==> src/rtl/ex2_mem_resp.sv <==
// rtl/ex2_mem_resp.sv - EX2 load/store response stage: waits on dcache, aligns/extends load data,
// holds the result for writeback and drops the in-flight response after a flush.
module ex2_mem_resp (
  input  logic        clk,
  input  logic        aresetn,
  input  logic        flush,
  input  logic        ex1_mem_valid,
  input  logic        ex1_mem_op,
  input  logic [1:0]  ex1_mem_size,
  input  logic        ex1_mem_unsigned,
  input  logic        ex1_mem_atom,
  input  logic [1:0]  ex1_addr_low,
  input  logic [4:0]  ex1_rd,
  output logic        ex2_allowin,
  input  logic        dcache_resp_valid,
  input  logic [31:0] dcache_rdata,
  input  logic        wb_allowin,
  output logic        mem_wb_valid,
  output logic [4:0]  mem_wb_rd,
  output logic [31:0] mem_wb_data,
  output logic        mem_fwd_valid,
  output logic        mem_busy
);

  typedef enum logic [1:0] {S_IDLE, S_WAIT, S_HOLD, S_DRAIN} state_t;

  state_t      state, state_nxt;
  logic        req_op, req_unsigned, req_atom;
  logic [1:0]  req_size, req_addr;
  logic [4:0]  req_rd;
  logic        accept, capture, hold_clear;
  logic [7:0]  byte_sel;
  logic [15:0] half_sel;
  logic [31:0] result_data;
  logic [4:0]  result_rd;

  assign ex2_allowin   = ~flush & ((state == S_IDLE) | ((state == S_HOLD) & wb_allowin));
  assign accept        = ex1_mem_valid & ex2_allowin;
  assign capture       = (state == S_WAIT) & dcache_resp_valid & ~flush;
  assign hold_clear    = (state == S_HOLD) & (wb_allowin | flush);
  assign mem_fwd_valid = mem_wb_valid & (mem_wb_rd != 5'd0);
  assign mem_busy      = (state == S_WAIT);

  always_comb begin
    state_nxt = state;
    case (state)
      S_IDLE:  if (accept) state_nxt = S_WAIT;
      S_WAIT: begin
        if (flush)                  state_nxt = dcache_resp_valid ? S_IDLE : S_DRAIN;
        else if (dcache_resp_valid) state_nxt = S_HOLD;
      end
      S_HOLD: begin
        if (flush)           state_nxt = S_IDLE;
        else if (wb_allowin) state_nxt = accept ? S_WAIT : S_IDLE;
      end
      // The single outstanding response retires the drain even if flush is still high.
      S_DRAIN: if (dcache_resp_valid) state_nxt = S_IDLE;
      default: state_nxt = S_IDLE;
    endcase
  end

  always_comb begin
    byte_sel = dcache_rdata[7:0];
    case (req_addr)
      2'd0: byte_sel = dcache_rdata[7:0];
      2'd1: byte_sel = dcache_rdata[15:8];
      2'd2: byte_sel = dcache_rdata[23:16];
      2'd3: byte_sel = dcache_rdata[31:24];
      default: byte_sel = dcache_rdata[7:0];
    endcase
    half_sel    = req_addr[1] ? dcache_rdata[31:16] : dcache_rdata[15:0];
    result_data = dcache_rdata;
    result_rd   = req_rd;
    if (req_op) begin
      result_data = req_atom ? {31'b0, dcache_rdata[0]} : 32'b0;
      if (!req_atom) result_rd = 5'd0;
    end else if (!req_atom) begin
      case (req_size)
        2'd0:    result_data = {{24{~req_unsigned & byte_sel[7]}}, byte_sel};
        2'd1:    result_data = {{16{~req_unsigned & half_sel[15]}}, half_sel};
        default: result_data = dcache_rdata;
      endcase
    end
  end

  always_ff @(posedge clk or negedge aresetn) begin
    if (!aresetn) begin
      state        <= S_IDLE;
      req_op       <= 1'b0;
      req_size     <= 2'd0;
      req_unsigned <= 1'b0;
      req_atom     <= 1'b0;
      req_addr     <= 2'd0;
      req_rd       <= 5'd0;
      mem_wb_valid <= 1'b0;
      mem_wb_rd    <= 5'd0;
      mem_wb_data  <= 32'd0;
    end else begin
      state <= state_nxt;
      if (accept) begin
        req_op       <= ex1_mem_op;
        req_size     <= ex1_mem_size;
        req_unsigned <= ex1_mem_unsigned;
        req_atom     <= ex1_mem_atom;
        req_addr     <= ex1_addr_low;
        req_rd       <= ex1_rd;
      end
      if (capture) begin
        mem_wb_valid <= 1'b1;
        mem_wb_rd    <= result_rd;
        mem_wb_data  <= result_data;
      end else if (hold_clear) begin
        mem_wb_valid <= 1'b0;
      end
    end
  end

endmodule

==> config.mk <==
export PLATFORM = asap7
export DESIGN_NAME = ex2_mem_resp
export DESIGN_NICKNAME = d
export VERILOG_FILES = /design/src/rtl/ex2_mem_resp.sv
export SDC_FILE = /design/constraint.sdc
export NUM_CORES = 1
export LEC_CHECK = 0
export BUFFER_PORTS_ARGS = -buffer_cell BUFx2_ASAP7_75t_R
export CAP_MARGIN = 0
export CORE_MARGIN = 1
export CORE_UTILIZATION = 35
export CORNER = WC
export CTS_CLUSTER_DIAMETER = 30
export CTS_CLUSTER_SIZE = 30
export DETAILED_ROUTE_END_ITERATION = 7
export SYNTH_ARGS = -nofsm -noshare
export SYNTH_HDL_FRONTEND = slang
export SYNTH_SLANG_ARGS = --single-unit
==> constraint.sdc <==
# times in ps, capacitances in fF
create_clock -name clk -period 480 [get_ports clk]
set_clock_uncertainty 15 [all_clocks]
set_input_delay 48 -clock clk [delete_from_list [all_inputs] [get_ports clk]]
set_output_delay 48 -clock clk [all_outputs]
set_load 5 [all_outputs]
==> asap7_excerpts/config.mk <==
# Some lines of asap7/config.mk
# The design's config.mk overrides what is set with ?=.
export DONT_USE_CELLS          = *x1p*_ASAP7* *xp*_ASAP7*
export DONT_USE_CELLS          += SDF* ICG*
export IO_PLACER_H             ?= M4
export IO_PLACER_V             ?= M5
export PLACE_DENSITY ?= 0.60
export MIN_ROUTING_LAYER       ?= M2
export MIN_CLK_ROUTING_LAYER   ?= M4
export MAX_ROUTING_LAYER       ?= M7
==> asap7_excerpts/tech.lef <==
# Some lines of asap7/lef/asap7_tech_1x_201209.lef
LAYER M1
  TYPE ROUTING ;
  DIRECTION VERTICAL ;
  PITCH 0.036 ;
  WIDTH 0.018 ;
END M1
LAYER M2
  TYPE ROUTING ;
  DIRECTION HORIZONTAL ;
  WIDTH 0.018 ;
  PITCH 0.045 0.036 ;
END M2
LAYER M3
  TYPE ROUTING ;
  DIRECTION VERTICAL ;
  PITCH 0.036 ;
  WIDTH 0.018 ;
END M3
LAYER M4
  TYPE ROUTING ;
  DIRECTION HORIZONTAL ;
  PITCH 0.048 ;
  WIDTH 0.024 ;
END M4
LAYER M5
  TYPE ROUTING ;
  DIRECTION VERTICAL ;
  PITCH 0.048 ;
  WIDTH 0.024 ;
END M5
LAYER M6
  TYPE ROUTING ;
  DIRECTION HORIZONTAL ;
  PITCH 0.064 ;
  WIDTH 0.032 ;
END M6
LAYER M7
  TYPE ROUTING ;
  DIRECTION VERTICAL ;
  PITCH 0.064 ;
  WIDTH 0.032 ;
  TYPE ROUTING ;
  DIRECTION VERTICAL ;
END M7
# Some lines of asap7/lef/asap7sc7p5t_28_R_1x_220121a.lef
SITE asap7sc7p5t
  CLASS CORE ;
  SIZE 0.054 BY 0.270 ;
END asap7sc7p5t
==> asap7_excerpts/setRC.tcl <==
# Some lines of asap7/setRC.tcl
# Resistance in kohm and capacitance in fF, per um of wire. Final timing uses extracted values instead.
set_layer_rc -layer M2 -resistance 4.62311E-02 -capacitance 1.84542E-01
set_layer_rc -layer M3 -resistance 3.63251E-02 -capacitance 1.53955E-01
set_layer_rc -layer M4 -resistance 2.03083E-02 -capacitance 1.89434E-01
set_layer_rc -layer M5 -resistance 1.93005E-02 -capacitance 1.71593E-01
set_layer_rc -layer M6 -resistance 1.18619E-02 -capacitance 1.76146E-01
set_layer_rc -layer M7 -resistance 1.25311E-02 -capacitance 1.47030E-01
set_wire_rc -signal -resistance 3.23151E-02 -capacitance 1.73323E-01
set_wire_rc -clock -resistance 5.13971E-02 -capacitance 1.44549E-01
==> asap7_excerpts/cells.lib <==
/* Excerpt of the cell library that the flow read, with its values unchanged. It holds, for a
   selection of cell families, the type with the most total area after synthesis. Some cells of the
   worst setup path after layout are included. Delay tables are given for some arcs of that path,
   cut to the rows and columns near its slews and loads. Of an arc's conditions, only those that set
   its delay on the path are kept. Further tables are examples, with their first few index points
   only. Units and nominal conditions, the same in each file, are given once. Everything else is
   left out. */
/* asap7/lib/NLDM/asap7sc7p5t_AO_RVT_SS_nldm_211120.lib.gz */
library (asap7sc7p5t_AO_RVT_SS_nldm_211120) {
  delay_model : table_lookup;
  capacitive_load_unit (1,ff);
  leakage_power_unit : "1pW";
  time_unit : "1ps";
  voltage_unit : "1V";
  input_threshold_pct_fall : 50;
  input_threshold_pct_rise : 50;
  nom_temperature : 100;
  nom_voltage : 0.63;
  output_threshold_pct_fall : 50;
  output_threshold_pct_rise : 50;
  slew_lower_threshold_pct_fall : 10;
  slew_lower_threshold_pct_rise : 10;
  slew_upper_threshold_pct_fall : 90;
  slew_upper_threshold_pct_rise : 90;
  operating_conditions (PVT_0P63V_100C) {
    process : 1;
    temperature : 100;
    voltage : 0.63;
  }
  lu_table_template (delay_template_7x7_x1) {
    variable_1 : input_net_transition;
    variable_2 : total_output_net_capacitance;
  }
  cell (AO21x1_ASAP7_75t_R) {
    area : 0.08748;
    leakage_power () {
      value : 1595.57;
    }
    pin (Y) {
      direction : output;
      function : "(A1 * A2) + (B)";
      max_capacitance : 46.08;
      timing () {
        related_pin : "B";
        timing_sense : positive_unate;
        timing_type : combinational;
        when : "(!A1 * A2)";
        cell_fall (delay_template_7x7_x1) {
          index_1 ("10, 20");
          index_2 ("0.72, 1.44, 2.88");
          values ( \
            "32.5565, 37.1781, 45.1118", \
            "34.9007, 39.5338, 47.4676" \
          );
        }
      }
    }
    pin (A1) {
      direction : input;
      capacitance : 0.514506;
    }
    pin (A2) {
      direction : input;
      capacitance : 0.528252;
    }
    pin (B) {
      direction : input;
      capacitance : 0.529141;
    }
  }
  cell (AO22x1_ASAP7_75t_R) {
    area : 0.13122;
    pin (Y) {
      direction : output;
      function : "(A1 * A2) + (B1 * B2)";
      max_capacitance : 46.08;
      timing () {
        related_pin : "B2";
        timing_sense : positive_unate;
        timing_type : combinational;
        when : "(!A1 * A2 * B1)";
        cell_fall (delay_template_7x7_x1) {
          index_1 ("10, 20");
          index_2 ("0.72, 1.44, 2.88");
          values ( \
            "37.6888, 42.7444, 51.16", \
            "40.3512, 45.3815, 53.7974" \
          );
        }
      }
    }
    pin (A1) {
      direction : input;
      capacitance : 0.347415;
    }
    pin (A2) {
      direction : input;
      capacitance : 0.380679;
    }
    pin (B1) {
      direction : input;
      capacitance : 0.36981;
    }
    pin (B2) {
      direction : input;
      capacitance : 0.395381;
    }
  }
}
/* asap7/lib/NLDM/asap7sc7p5t_INVBUF_RVT_SS_nldm_220122.lib.gz */
library (asap7sc7p5t_INVBUF_RVT_SS_nldm_211120) {
  lu_table_template (delay_template_7x7_x1) {
    variable_1 : input_net_transition;
    variable_2 : total_output_net_capacitance;
  }
  cell (BUFx2_ASAP7_75t_R) {
    area : 0.0729;
    pin (Y) {
      direction : output;
      function : "A";
      max_capacitance : 92.16;
      timing () {
        related_pin : "A";
        timing_sense : positive_unate;
        timing_type : combinational;
        cell_fall (delay_template_7x7_x1) {
          index_1 ("40, 80, 160");
          index_2 ("5.76, 11.52, 23.04");
          values ( \
            "52.5143, 66.8659, 94.9252", \
            "64.2226, 78.8034, 106.827", \
            "79.6918, 94.6481, 122.853" \
          );
        }
      }
    }
    pin (A) {
      direction : input;
      capacitance : 0.5065;
    }
  }
  cell (INVx1_ASAP7_75t_R) {
    area : 0.04374;
    leakage_power () {
      value : 707.158;
    }
    pin (Y) {
      direction : output;
      function : "!A";
      max_capacitance : 46.08;
    }
    pin (A) {
      direction : input;
      capacitance : 0.578766;
    }
  }
}
/* asap7/lib/NLDM/asap7sc7p5t_OA_RVT_SS_nldm_211120.lib.gz */
library (asap7sc7p5t_OA_RVT_SS_nldm_211120) {
  power_lut_template (power_template_7x7_x1) {
    variable_1 : input_transition_time;
    variable_2 : total_output_net_capacitance;
  }
  cell (OA21x2_ASAP7_75t_R) {
    area : 0.10206;
    leakage_power () {
      value : 2495.68;
    }
    pin (Y) {
      direction : output;
      function : "(A1 * B) + (A2 * B)";
      max_capacitance : 92.16;
      internal_power () {
        related_pin : "B";
        when : "(!A1 * A2)";
        rise_power (power_template_7x7_x1) {
          index_1 ("5, 10, 20");
          index_2 ("1.44, 2.88, 5.76");
          values ( \
            "0.137654, 0.143701, 0.149335", \
            "0.135728, 0.141562, 0.147293", \
            "0.132475, 0.137758, 0.143481" \
          );
        }
      }
    }
    pin (A1) {
      direction : input;
      capacitance : 0.513005;
    }
    pin (A2) {
      direction : input;
      capacitance : 0.542924;
    }
    pin (B) {
      direction : input;
      capacitance : 0.531608;
    }
  }
}
/* asap7/lib/NLDM/asap7sc7p5t_SEQ_RVT_SS_nldm_220123.lib */
library (asap7sc7p5t_SEQ_RVT_SS_nldm_220123) {
  lu_table_template (delay_template_7x7) {
    variable_1 : input_net_transition;
    variable_2 : total_output_net_capacitance;
  }
  power_lut_template (passive_power_template_7x1) {
    variable_1 : input_transition_time;
  }
  cell (DFFASRHQNx1_ASAP7_75t_R) {
    area : 0.37908;
    leakage_power () {
      value : 4004.39;
    }
    pin (QN) {
      direction : output;
      function : "IQN";
      max_capacitance : 46.08;
      timing () {
        related_pin : "CLK";
        timing_sense : non_unate;
        timing_type : rising_edge;
        cell_fall (delay_template_7x7) {
          index_1 ("40, 80");
          index_2 ("5.76, 11.52");
          values ( \
            "136.878, 169.595", \
            "147.952, 180.674" \
          );
        }
      }
    }
    pin (CLK) {
      direction : input;
      capacitance : 0.433982;
      internal_power () {
        when : "(!D * !RESETN * !SETN * !QN)";
        rise_power (passive_power_template_7x1) {
          index_1 ("5, 10, 20");
          values ( \
            "0.212268, 0.210696, 0.208206" \
          );
        }
      }
    }
    pin (D) {
      direction : input;
      capacitance : 0.527811;
    }
    pin (RESETN) {
      direction : input;
      capacitance : 0.704025;
    }
    pin (SETN) {
      direction : input;
      capacitance : 1.02641;
    }
    ff (IQN,IQNN) {
      clear : "!SETN";
      clocked_on : "CLK";
      next_state : "!D";
      preset : "!RESETN";
    }
  }
}
/* asap7/lib/NLDM/asap7sc7p5t_SIMPLE_RVT_SS_nldm_211120.lib.gz */
library (asap7sc7p5t_SIMPLE_RVT_SS_nldm_211120) {
  lu_table_template (delay_template_7x7_x1) {
    variable_1 : input_net_transition;
    variable_2 : total_output_net_capacitance;
  }
  cell (AND2x2_ASAP7_75t_R) {
    area : 0.08748;
    pin (Y) {
      direction : output;
      function : "(A * B)";
      max_capacitance : 92.16;
      timing () {
        related_pin : "A";
        timing_sense : positive_unate;
        timing_type : combinational;
        cell_fall (delay_template_7x7_x1) {
          index_1 ("20, 40, 80, 160");
          index_2 ("1.44, 2.88");
          values ( \
            "34.9035, 39.6551", \
            "42.3114, 47.0452", \
            "54.4402, 59.4088", \
            "70.7507, 76.2048" \
          );
        }
      }
    }
    pin (A) {
      direction : input;
      capacitance : 0.447496;
    }
    pin (B) {
      direction : input;
      capacitance : 0.490388;
    }
  }
  cell (NAND2x1_ASAP7_75t_R) {
    area : 0.08748;
    leakage_power () {
      value : 1019.9;
    }
    pin (Y) {
      direction : output;
      function : "(!A) + (!B)";
      max_capacitance : 46.08;
    }
    pin (A) {
      direction : input;
      capacitance : 0.924899;
    }
    pin (B) {
      direction : input;
      capacitance : 0.924444;
    }
  }
}
* After elaboration in Yosys (flattened, before gate mapping)
Index checks and enable logic that the tools add are counted.
W data, S select, Z words.
** Word-level totals
- Bits in read-only memories :: 0
- Bits in registers :: 52
- Bits in latches :: 0
- Input bits :: 50
- Output and inout bits :: 41
- Bits in writable memories :: 0
- Memories :: 0
** Cells by class
- Equality and inequality tests :: 11
- Divide/modulo/power cells :: 0
- Bitwise logic cells :: 13
- Reductions and logical operators :: 6
- Multiplexer cells :: 19
- Add/subtract/negate cells :: 0
- Multipliers :: 0
- $lt $le $gt $ge :: 0
- Shift operators :: 0
** Operators by type and width (count)
- $mux W32 :: 2
- $pmux W32 S2 :: 1
- $pmux W8 S4 :: 1
- $mux W16 :: 1
- $mux W2 :: 7
- $mux W5 :: 2
- $and A1 B1 Y1 :: 9
- $eq A2 B2 Y1 const B :: 4
- $pmux W2 S4 :: 1
- $eq A2 B1 Y1 const B :: 3
- $logic_not A2 Y1 :: 3
- $ne A3 B3 Y1 const B :: 2
- $reduce_bool A5 Y1 :: 1
- $mux W1 :: 4
- $ne A2 B2 Y1 const B :: 2
- $reduce_and A4 Y1 :: 1
- $not A1 Y1 :: 2
- $or A1 B1 Y1 :: 2
- $reduce_bool A2 Y1 :: 1

* Logic depth before layout (Yosys ltp)
- Depth after elaboration :: 9
- Mapped depth :: 8

* Worst setup path after synthesis
OpenSTA, ideal clock, no wires.
- Path kind :: register to register
- Start point :: register req_addr[1]
- End point :: register mem_wb_data[16]
- Arrival time :: 383.9 ps
- Path buffers :: 3
- Period minus slack after synthesis :: 433.5 ps
- Setup slack :: 46.5 ps
- Cell stages (with the launch flop) :: 9
- Path through :: DFFASRHQNx1 -> BUFx12f -> INVx8 -> AOI211x1 -> OR4x1 -> BUFx3 -> BUFx4f -> OAI21x1 -> AO22x2
** On the way
- Longest elaborated chain between the ends :: 6
- Elaborated cells between the ends (all ways) :: 11
** Ends and longest elaborated chain
- start, declared :: line 29 : logic [1:0] req_size, req_addr;
- start signal, assigned :: line 105 : req_addr <= ex1_addr_low;
- $eq A2 B2 Y1, or another cell as far along :: line 64 : case (req_addr)
- $pmux W8 S4 :: line 64
- $and A1 B1 Y1 :: line 79 : 2'd0: result_data = {{24{~req_unsigned & byte_sel[7]}}, byte_sel};
- $pmux W32 S2 * :: line 78 : case (req_size)
- $mux W32 * :: line 77 : end else if (!req_atom) begin
- $mux W32 * :: line 74 : if (req_op) begin
- end signal, assigned :: line 111 : mem_wb_data <= result_data;
- end, declared :: line 20 : output logic [31:0] mem_wb_data,
Mark *: on every way between the ends. The rest lies on a longest branch, timed or not.
A chain may end at the register's enable or synchronous reset.

* Worst setup path in the final report
- Start point :: register req_addr[1]
- End point :: register mem_wb_data[6]
** On the way
- Longest elaborated chain between the ends :: 5
- Elaborated cells between the ends (all ways) :: 9
** Ends and longest elaborated chain (line)
- $eq A2 B2 Y1, or another cell as far along :: 64
- $pmux W8 S4 :: 64
- $pmux W32 S2 * :: 78
- $mux W32 * :: 77
- $mux W32 * :: 74
Marked as above.

* Cells and area after synthesis, for the excerpt's cell types
** Cells by type
- DFFASRHQNx1 :: count 52, area of all instances 19.712 um2
- OA21x2 :: count 28, area of all instances 2.858 um2
- INVx1 :: count 63, area of all instances 2.756 um2
- AO21x1 :: count 23, area of all instances 2.012 um2
- NAND2x1 :: count 20, area of all instances 1.750 um2
- BUFx2 :: count 17, area of all instances 1.239 um2
- AO22x1 :: count 8, area of all instances 1.050 um2
- AND2x2 :: count 9, area of all instances 0.787 um2
- other types (23) :: count 112, area of all instances 12.772 um2
- total :: count 332, area of all instances 44.936 um2

* Cell delays on the worst setup path of the routed design
Loads are pin plus wire capacitance. Wire resistance can move a delay away from a plain table lookup.
** Start of the path
- Path kind :: register to register
- Launch clock arrival :: 86.9 ps
** Arc by arc
- DFFASRHQNx1 :: timing arc CLK to QN, edge in and out rise to fall, wire delay to the input 0.0 ps, input slew 49.1 ps, fanout 5, load capacitance 6.39 fF, cell delay 142.8 ps
- BUFx2 :: timing arc A to Y, edge in and out fall to fall, wire delay to the input 0.2 ps, input slew 94.8 ps, fanout 17, load capacitance 12.14 fF, cell delay 82.8 ps
- AND2x2 :: timing arc A to Y, edge in and out fall to fall, wire delay to the input 0.4 ps, input slew 71.6 ps, fanout 1, load capacitance 0.59 fF, cell delay 49.0 ps
- AO21x1 :: timing arc B to Y, edge in and out fall to fall, wire delay to the input 0.0 ps, input slew 13.5 ps, fanout 2, load capacitance 1.34 fF, cell delay 37.3 ps
- AO32x1 :: timing arc B2 to Y, edge in and out fall to fall, wire delay to the input 0.1 ps, input slew 21.4 ps, fanout 1, load capacitance 0.65 fF, cell delay 47.0 ps
- AO21x1 :: timing arc B to Y, edge in and out fall to fall, wire delay to the input 0.0 ps, input slew 17.6 ps, fanout 1, load capacitance 0.52 fF, cell delay 33.1 ps
- AO22x1 :: timing arc B2 to Y, edge in and out fall to fall, wire delay to the input 0.0 ps, input slew 13.1 ps, fanout 1, load capacitance 0.63 fF, cell delay 37.9 ps
** End of the path
- Arrival time :: 517.8 ps
- Data required time :: 549.1 ps
- Setup slack :: 31.3 ps

==> results.toml <==
[clock_tree]
tritoncts = "done"
cts_resized = 0
cts_setup_buffers = 0
clock_latency_ps = 87
cts_made_buffers = 5
clkSinkCount = 52
clk_path_buf_depth = 2
clk_pin_slew_ps = 49
htreeDepth = 2
postCtsHoldBufs = 41
clockRootBuffer = "BUFx4"

[floorplan]
dieArea_um2 = 178
rows = 41
die_h_um = 13.3
core_um2 = 125
ios = 91
fp.dieW_um = 13.3
initial_core_util = 0.360

[timing]
grt_setup_unrepaired = "no"
finalHoldViolCount = 0
slew_violations = 0
finalSetupTns_ps = 0
max-slew-margin-rel = 0.422
finalSetupViolations = 0
finalCritPeriodShare = 0.935
worstMarginPinSlew_ps = 185
setup_slack_ps = 31.3
fmax_ghz = 2.23
period_minus_slack_ps = 449

[setup_path]
end_kind = "register"
cp.arrival_ps = 518
r2r_cells = 6
r2r_setup_slack_ps = 31
cp_cell_sequence = "BUFx2, AND2x2, AO21x1, AO32x1, AO21x1, AO22x1"
startpoint = "req_addr[1]"
critPathLaunchType = "register"
required_ps = 549
cpPeakStageDelay_ps = 143
cpMaxStageDelayCell = "DFFASRHQNx1"
critPathMostFrequentCell = "AO21x1"
critPathKind = "reg -> reg"
rr_startpoint = "req_addr[1]"
r2r_end = "mem_wb_data[6]"
crit_fanout = 17
endpoint = "mem_wb_data[6]"

[drt]
ant_nets = 0
drcViolationCount = 0
routed_wl_um = 1050
vias = 3589
avgViaCountPerCell = 6.19
first_pass_iters = 4
drtIter0Drc = 88
wl_per_cell_um = 1.82

[logic_synthesis]
syn-cell-area_um2 = 44.9
netlist_instances = 332
synthFlopType = "DFFASRHQNx1"
ys_types = 31
synth.avg_cell_area_um2 = 0.135
async_flop_share = 1.00
seq_area_frac_synth = 0.439
yosysWarnings = 1
synth.ff_latch_count = 52

[final_layout]
fin_util = 0.462
multiInputGateArea_um2 = 19.2
diodes = 0
layout_common_cells = "140 x BUFx2, 63 x INVx1, 52 x DFFASRHQNx1, 52 x TIEHIx1, 28 x OA21x2"
syn_to_final_growth_pct = 28.5
final_area_um2 = 57.7
fillers = 695
fin_nets = 547
drive_gt1_frac = 0.416
mostFrequentLayoutCell = "BUFx2"
regArea_um2 = 19.7

[pwr]
power_w = 0.000408
p_per_area_mw_per_mm2 = 7070
irDropWorstVdd_mv = 3.53
leakagePower_nw = 546

[placement]
place_congestion = 0.571
pre_cts_ws_ps = 37.8
io_buffer_count = 90
postPlaceCellArea_um2 = 53.9
dpl.hpwl_um = 819

[hold_path]
hold_path.class = "in -> reg"
hold_path_depth = 4
worstHoldStart = "dcache_rdata[29]"

[global_route]
grt_pass1_wl_um = 1670
grt.total_usage = 0.0732
grt_max_degree = 38
grt_pass1_vias = 3469
grt-ovfl-total = 0

[run_status]
status = "finished clean"

[job]
maxCapViolCount = 0
[layout make-up]
cell class	count	share of cell area
inverter	64	0.0503
clock buffer	5	0.00884
tap	82	0.0414
clock inverter	3	0.00581
tie	52	0.0394
sequential	52	0.341
timing repair buffer	142	0.180
multi-input combinational	180	0.333
[power breakdown]
part           internal, W  switching, W  leakage [nW]   total, W
Clock            0.0000186     0.0000364          14.3  0.0000550
Combinational    0.0000851      0.000122           417   0.000208
Sequential        0.000129     0.0000160           115   0.000145
Total             0.000233      0.000175           546   0.000408
[cells by family after synthesis]
kind of cell    Yosys count  synth area share
flops                    52             0.439
other cells               1          0.000973
compound gates          120             0.307
simple gates             60             0.120
buf+inv                  99             0.133
[through the flow]
step	hold WS (ps)	instances
floorplan	4.75	383
global placement	57.4	531
detailed placement	57.9	531
CTS	0.131	580
global route	0.267	580
finish	1.60	580
[sequential cells by signal (all words and copies together) (netlist names)]
register and flops:
req_rd 5, req_unsigned 1, mem_wb_data 32, mem_wb_rd 5
state 2, req_addr 2, req_size 2, req_op 1
mem_wb_valid 1, req_atom 1
[Yosys cell counts (2+ instances only)]
| cell type | count | area, um^2 |
|---|---|---|
| AND2x2 | 9 | 0.787 |
| AND3x1 | 2 | 0.175 |
| AO21x1 | 23 | 2.01 |
| AO221x1 | 6 | 0.875 |
| AO22x1 | 8 | 1.05 |
| AO22x2 | 10 | 1.46 |
| AO32x1 | 14 | 1.63 |
| BUFx2 | 17 | 1.24 |
| BUFx3 | 15 | 1.31 |
| DFFASRHQNx1 | 52 | 19.7 |
| INVx1 | 63 | 2.76 |
| NAND2x1 | 20 | 1.75 |
| NOR2x1 | 7 | 0.612 |
| OA211x2 | 3 | 0.350 |
| OA21x2 | 28 | 2.86 |
| OAI21x1 | 24 | 2.80 |
| OR2x2 | 3 | 0.262 |
| OR3x1 | 14 | 1.22 |
| OR4x1 | 2 | 0.204 |
[worst max-delay path: cells and delay by family, from the launching register on]
family	cells	cell delay, ps
DFF	1	143
and+or+nand+nor	1	49
AOI/OAI and AO/OA	4	155
buffers and inverters	1	83
[per-layer routing]
layer	vias to the layer above	global-route usage	routed length, um
M7	-	0	0
M6	0	0	0
M5	2	0.0190	37
M4	47	0.0286	108
M3	224	0.153	511
M2	1935	0.157	395
M1	1381	-	-
[worst min-delay path by stage]
| stage | endpoint |
|---|---|
| floorplan | mem_wb_data[0] |
| global placement | state[0] |
| detailed placement | state[0] |
| CTS | mem_wb_data[31] |
| global route | mem_wb_data[31] |
| finish | mem_wb_data[29] |
No activity file was read; power rests on OpenSTA's default activity.
